## src/rtl/int_regfile_scb.sv

```systemverilog
// Integer register file with NUM_RD combinational read ports, one write port,
// write-to-read bypass and a per-register busy scoreboard with a registered popcount.
module int_regfile_scb #(
  parameter int unsigned XLEN     = 32,
  parameter int unsigned NREGS    = 32,
  parameter int unsigned AW       = 5,
  parameter int unsigned NUM_RD   = 2,
  parameter int unsigned ZERO_REG = 1
) (
  input  logic                     clk_i,
  input  logic                     rsn_i,
  input  logic [NUM_RD*AW-1:0]     rd_addr_i,
  output logic [NUM_RD*XLEN-1:0]   rd_data_o,
  output logic [NUM_RD-1:0]        rd_busy_o,
  input  logic                     wr_en_i,
  input  logic [AW-1:0]            wr_addr_i,
  input  logic [XLEN-1:0]          wr_data_i,
  input  logic                     alloc_en_i,
  input  logic [AW-1:0]            alloc_addr_i,
  input  logic                     flush_i,
  output logic [AW:0]              busy_cnt_o
);

  logic [XLEN-1:0]  regs_q [NREGS];
  logic [NREGS-1:0] busy_q, busy_d;
  logic [AW:0]      busy_cnt_q, busy_cnt_d;
  logic [AW-1:0]    rd_addr [NUM_RD];
  logic             wr_ok, alloc_ok;

  assign wr_ok    = wr_en_i && !((ZERO_REG != 0) && (wr_addr_i == '0));
  assign alloc_ok = alloc_en_i && !flush_i && !((ZERO_REG != 0) && (alloc_addr_i == '0));

  // Alloc is applied after the write clear so a new producer supersedes the old one.
  always_comb begin
    busy_d = busy_q;
    if (flush_i) begin
      busy_d = '0;
    end else begin
      if (wr_ok)    busy_d[wr_addr_i]    = 1'b0;
      if (alloc_ok) busy_d[alloc_addr_i] = 1'b1;
    end
  end

  always_comb begin
    busy_cnt_d = '0;
    for (int unsigned i = 0; i < NREGS; i++) begin
      busy_cnt_d = busy_cnt_d + {{AW{1'b0}}, busy_d[i]};
    end
  end

  always_ff @(posedge clk_i or negedge rsn_i) begin
    if (!rsn_i) begin
      busy_q     <= '0;
      busy_cnt_q <= '0;
    end else begin
      busy_q     <= busy_d;
      busy_cnt_q <= busy_cnt_d;
    end
  end

  always_ff @(posedge clk_i or negedge rsn_i) begin
    if (!rsn_i) begin
      for (int unsigned i = 0; i < NREGS; i++) begin
        regs_q[i] <= '0;
      end
    end else if (wr_ok) begin
      regs_q[wr_addr_i] <= wr_data_i;
    end
  end

  always_comb begin
    for (int unsigned p = 0; p < NUM_RD; p++) begin
      rd_addr[p] = rd_addr_i[p*AW +: AW];
    end
  end

  always_comb begin
    rd_data_o = '0;
    rd_busy_o = '0;
    for (int unsigned p = 0; p < NUM_RD; p++) begin
      if ((ZERO_REG != 0) && (rd_addr[p] == '0)) begin
        rd_data_o[p*XLEN +: XLEN] = '0;
        rd_busy_o[p]              = 1'b0;
      end else if (wr_en_i && (wr_addr_i == rd_addr[p])) begin
        rd_data_o[p*XLEN +: XLEN] = wr_data_i;
        rd_busy_o[p]              = 1'b0;
      end else begin
        rd_data_o[p*XLEN +: XLEN] = regs_q[rd_addr[p]];
        rd_busy_o[p]              = busy_q[rd_addr[p]];
      end
    end
  end

  assign busy_cnt_o = busy_cnt_q;

endmodule

```

## config.mk

```make
export PLATFORM = ihp-sg13g2
export DESIGN_NAME = int_regfile_scb
export DESIGN_NICKNAME = d
export VERILOG_FILES = /design/src/rtl/int_regfile_scb.sv
export SDC_FILE = /design/constraint.sdc
export NUM_CORES = 2
export LEC_CHECK = 0
export BUFFER_PORTS_ARGS = -buffer_cell sg13g2_buf_1
export CAP_MARGIN = 5
export CELL_PAD_IN_SITES_DETAIL_PLACEMENT = 2
export CELL_PAD_IN_SITES_GLOBAL_PLACEMENT = 2
export CORE_UTILIZATION = 50
export DETAILED_ROUTE_END_ITERATION = 6
export PLACE_DENSITY_LB_ADDON = 0.1
export SLEW_MARGIN = 5
export SYNTH_ARGS = -nofsm -noshare
export SYNTH_HDL_FRONTEND = slang
export SYNTH_SLANG_ARGS = --single-unit
export TNS_END_PERCENT = 100
```

## constraint.sdc

```tcl
create_clock -name clk_i -period 10.1 [get_ports clk_i]
set_input_delay 1.515 -clock clk_i [delete_from_list [all_inputs] [get_ports clk_i]]
set_output_delay 1.515 -clock clk_i [all_outputs]
set_load 0.05 [all_outputs]
```

# After elaboration in Yosys (flattened, before gate mapping)
# Index checks and enable logic that the tools add are counted.
# word_totals
output_inout_bits	72
word_cells	127
register_bits	1062
# classes
bitwise_logic	6
n_reduce_logical	15
order_cmp	10
n_mux	29
n_addsub	31
eq_ne	2
# op_table
op	n
bitwise mux 1024 bit	1
2-to-1 mux 32 bit	13
binary-select mux 32 bit (select 5 bit)	2
demux 32 bit (select 5 bit)	1
adder 6 x 1 -> 6 bit	26
AND 32 bit	1
NOT 32 bit	1
bitwise OR 32 bit	1
< comparator 5 x 6 -> 1 bit, second input constant	4
zero test 5 bit	4
>= comparator 6 bit, second input constant	3
NOT 5 -> 6 bit	3
binary-select mux 1 bit (select 5 bit)	2
demux 1 bit (select 5 bit)	2
equality test 5 bit	2
>= comparator 5 x 1 -> 1 bit, second input constant	2
logical AND 1 bit	8
2-to-1 mux 1 bit	8
adder 5 x 1 -> 6 bit	1
< comparator 6 x 1 -> 1 bit, second input constant	1
adder 4 x 1 -> 5 bit	1
adder 3 x 1 -> 4 bit	1
adder 2 x 1 -> 3 bit	1
zero test 1 bit	3
adder 1 x 1 -> 2 bit	1

# Longest topological paths before layout
# logic_depth
word_depth	42
depth_mapped	23
mapped_depth_nobuf	16

# Least setup slack after synthesis
# Ideal clock, no wire load.
# synth_path
path_kind	in2out
start	input port rd_addr_i[7]
end	output port rd_data_o[35]
required_ns	8.585
path_buffers	5
stages	10
path_slack_ns	5.036
t_arrival_ns	3.549
cell_sequence	buf_1 -> buf_1 -> buf_1 -> buf_1 -> buf_1 -> mux4_1 -> o21ai_1 -> nor4_1 -> a21oi_1 -> nor2_1
# synth_via
elab_chain_cells	6
word_cells_on_any_way	9
# synth_lines
item	line_no	rtl
from (decl)	12	input logic [NUM_RD*AW-1:0] rd_addr_i,
NOT 5 -> 6 bit (implied by the code)	88	rd_data_o[p*XLEN +: XLEN] = regs_q[rd_addr[p]];
binary-select mux 32 bit (select 5 bit)	88	
2-to-1 mux 32 bit (implied by the code) (2 in a row)	88	
2-to-1 mux 32 bit	84	end else if (wr_en_i && (wr_addr_i == rd_addr[p])) begin
2-to-1 mux 32 bit (*)	81	if ((ZERO_REG != 0) && (rd_addr[p] == '0)) begin
to (decl)	13	output logic [NUM_RD*XLEN-1:0] rd_data_o,
# Every way passes the cells marked *; elsewhere a longest branch is shown, timed or not. The select of a mux whose other input is x is not followed.

# Final worst setup path
# layout_path
start	input port rd_addr_i[7]
end	output port rd_data_o[40]
# Same word-level chain as after synthesis.

==> impl_metrics.yaml <==
run_status:
  status: "finished, violations left"
  failed_checks: "max-fanout violations"
timing:
  hold_viol: 0
  fin_setup_tns_ns: 0
  timing_worst_slew_pin_value_ns: 1.40
  drv_slew: 0
  fmaxAchievable_ghz: 0.151
  hold_ws_ns: 0.317
  layout_min_cycle_time_ns: 6.64
  grt_setup_unrepaired: "false"
  finalSetupViolations: 0
  max_fanout_violation_count: 1
  skew_ns: 0.00957
  max_slew_margin_pct: 44.3
  layout_worst_path_cycle_share_pct: 65.7
floorplanning:
  chipWidth_microns: 493
  core.rowCount: 120
  boundaryPins: 129
  start_util_pct: 50.5
  tapCellCount: 0
  chip_height_microns: 493
  die_area_sq_um: 243000
  core_region_area_sq_um: 207000
clock_tree:
  tritoncts: "built"
  root_buffer: "sg13g2_buf_16"
  cts_hold_buffers: 0
  worst_skew_pair.late_latency_ns: 0.42
  clk_pin_slew_ns: 0.02
  cts_num_sinks: 1030
  number_of_setup_buffers_added_after_cts: 0
  htree_levels: 5
  cts_repair_resize_count: 0
  cts_max_path_buffers: 4
  numCtsBuffers: 178
worst_setup_path:
  path_class: "input port to primary output"
  critical_path.cell_chain: "buf_1, buf_1, buf_1, buf_1, buf_1, buf_1, buf_1, buf_1, mux2_1, a221oi_1, nor3_1, a21oi_1, nor2_1, a21oi_1, nor2_1, a21oi_1, nor2_1, buf_1"
  worst_ep_required_time_ns: 8.59
  startpoint_type: "input port"
  timing.critical_path.slowest_stage_cell: "sg13g2_buf_1"
  type_of_destination_of_the_critical_path: "primary output"
  worst-endpoint-arrival_ns: 5.12
  critical-path-top-cell-by-count: "sg13g2_buf_1"
  critical_path_peak_fanout: 8
  crit_path_max_incr_delay_ns: 0.38
layout:
  antenna-diode-count: 0
  area_delta_synth_final_pct: 9.86
  layout.nets: 4854
  layout-drive-gt1-share_pct: 4.00
detailed_routing:
  drt-pass1-iter-count: 5
  antenna_left: 0
  routedWlPerCell_microns: 58.9
  vias: 39551
  first_iter_violations: 2347
  totalWireLength_mm: 283
  detail_route.vias_per_cell: 8.24
  detail_route.drc_violations: 0
yosys:
  synth.distinct_cells: 36
  synth.top_cells.by_count: "sg13g2_mux2_1 (1227), sg13g2_dfrbpq_1 (1030), sg13g2_buf_1 (505)"
  netlist_top_cells_area: "sg13g2_dfrbpq_1 (48%), sg13g2_mux2_1 (21%), sg13g2_mux4_1 (17%)"
  synth.most_common_cell: "sg13g2_mux2_1"
  yosys_most_used_dff: "sg13g2_dfrbpq_1"
  synthesis.area_sq_um: 105000
  synth-seq-cells: 1030
  synth_largest_type_area_fraction_pct: 48.1
  yosysWarnings: 1
  syn_inst: 4278
  syn-num-nets: 4335
  syn_area_per_cell_sq_um: 24.5
  synthDominantAreaCellType: "sg13g2_dfrbpq_1"
  synth_seq_area_share_pct: 48.1
pwr:
  p_comb_share_pct: 13.4
  pwr-share-clk_pct: 31.2
  internal_power_mw: 10.1
  power.density_cell_area_nw_per_um2: 109
  vdd.ir_drop.worst_uv: 1890
  seq_power_share_pct: 55.4
  fin_total_pwr_mw: 12.5
  p_leak_nw: 6570
  switching_share_pct: 19.7
  net_switching_power_mw: 2.47
run:
  max-cap-violations: 0
global_route:
  grt.overflow.total: 0
  grt_antenna_before_repair: 2
  maximum_number_of_pins_on_one_net_before_global_route_repair: 17
  globalRouteTotalUtil_pct: 14.7
  via_count_of_the_first_global_routing_pass: 42836
  grt_pass1_wl_mm: 399
placement:
  dp_hpwl_mm: 207
  replace_congestion: 0.476
  place.port_buffers: 128
worst_hold_path:
  hold_path.class: "register to register"
[worst max-delay path: cells and delay by family]
family | cells | cell delay, ns
buf+inv | 9 | 2.70
compound gates | 4 | 0.44
mux | 1 | 0.24
simple gates | 4 | 0.23
[state kept, by name (all words and copies together), names as in the netlist]
register    cells
regs_q        992
busy_q         32
busy_cnt_o      6
[power groups by stage]
stage	combinational [mW]	clock (mW)	sequential (mW)
after floorplan	1.29	0	6.80
after global placement	1.63	0	6.96
after detailed placement	1.66	0	6.97
after CTS	1.68	3.89	6.94
after global routing	1.79	4.05	7.01
final	1.69	3.91	6.95
[worst paths after layout]
check / endpoint / cells after the start / slack (ns) / start
max reg2reg: busy_cnt_o[4] / 12 / 6.98 / busy_q[13]
min reg2reg: busy_q[0] / 1 / 0.32 / busy_q[0]
max in group asynchronous: regs_q[242] / 11 / 6.03 / rsn_i
min: busy_q[0] / 1 / 0.32 / busy_q[0]
min in group asynchronous: regs_q[89] / 1 / 1.59 / rsn_i
max: rd_data_o[40] / 18 / 3.46 / rd_addr_i[7]
[stage by stage]
| stage | cell area, sq um | instances | worst slack, ns | utilization, % |
|---|---|---|---|---|
| 2_1_floorplan | 105000 | 4278 | 5.04 | - |
| 3_3_place_gp | 107000 | 4617 | 3.47 | 51.6 |
| 3_5_place_dp | 107000 | 4617 | 3.47 | 51.6 |
| 4_1_cts | 115000 | 4797 | 3.42 | 55.5 |
| 5_1_grt | 115000 | 4797 | 3.19 | 55.5 |
| 6_report | 115000 | 4797 | 3.46 | 55.5 |
[layout by cell type, fill, tap and decap left out, drive strengths merged]
cell	n
dfrbpq	1030
o21ai	100
nand2b	51
nor3	31
a221oi	85
a21o	19
a22oi	83
buf	1063
and4	1
a21oi	137
and2	17
or4	2
nor4	30
mux2	1227
xor2	27
or2	24
xnor2	30
and3	2
nand3	10
inv	96
nand2	52
nor2b	47
or3	11
nand3b	5
mux4	481
nor2	119
nand4	17
[per-layer routing]
layer   up-vias  routed length, microns  share of wire, %  track usage [%]
Metal1    18495                       -                 -                -
Metal2    20360                  143000                51             34.3
Metal3      694                  134000                47             25.0
Metal4        2                    6020               2.1            0.243
Metal5        -                       7            0.0025                0
[final cells by class]
cell class / count / area [sq um]
fillers: 10856 / 92300
flip-flops and latches: 1030 / 50500
multi-input cells: 2608 / 49700
clock buffers: 179 / 8120
repair buffers: 884 / 6420
inverters: 95 / 519
clock inverters: 1 / 7.26
[cell families (layout without fill, tap and decap cells)]
family	after synthesis	in the layout	share of synthesized area (%)
AOI/OAI and AO/OA	424	424	4.32
muxes	1708	1708	38.7
buffers and inverters	640	1159	4.51
and+or+nand+nor	419	419	3.55
xor gates and xnor gates	57	57	0.789
DFF	1030	1030	48.1
No activity file was read; power rests on OpenSTA's default activity.
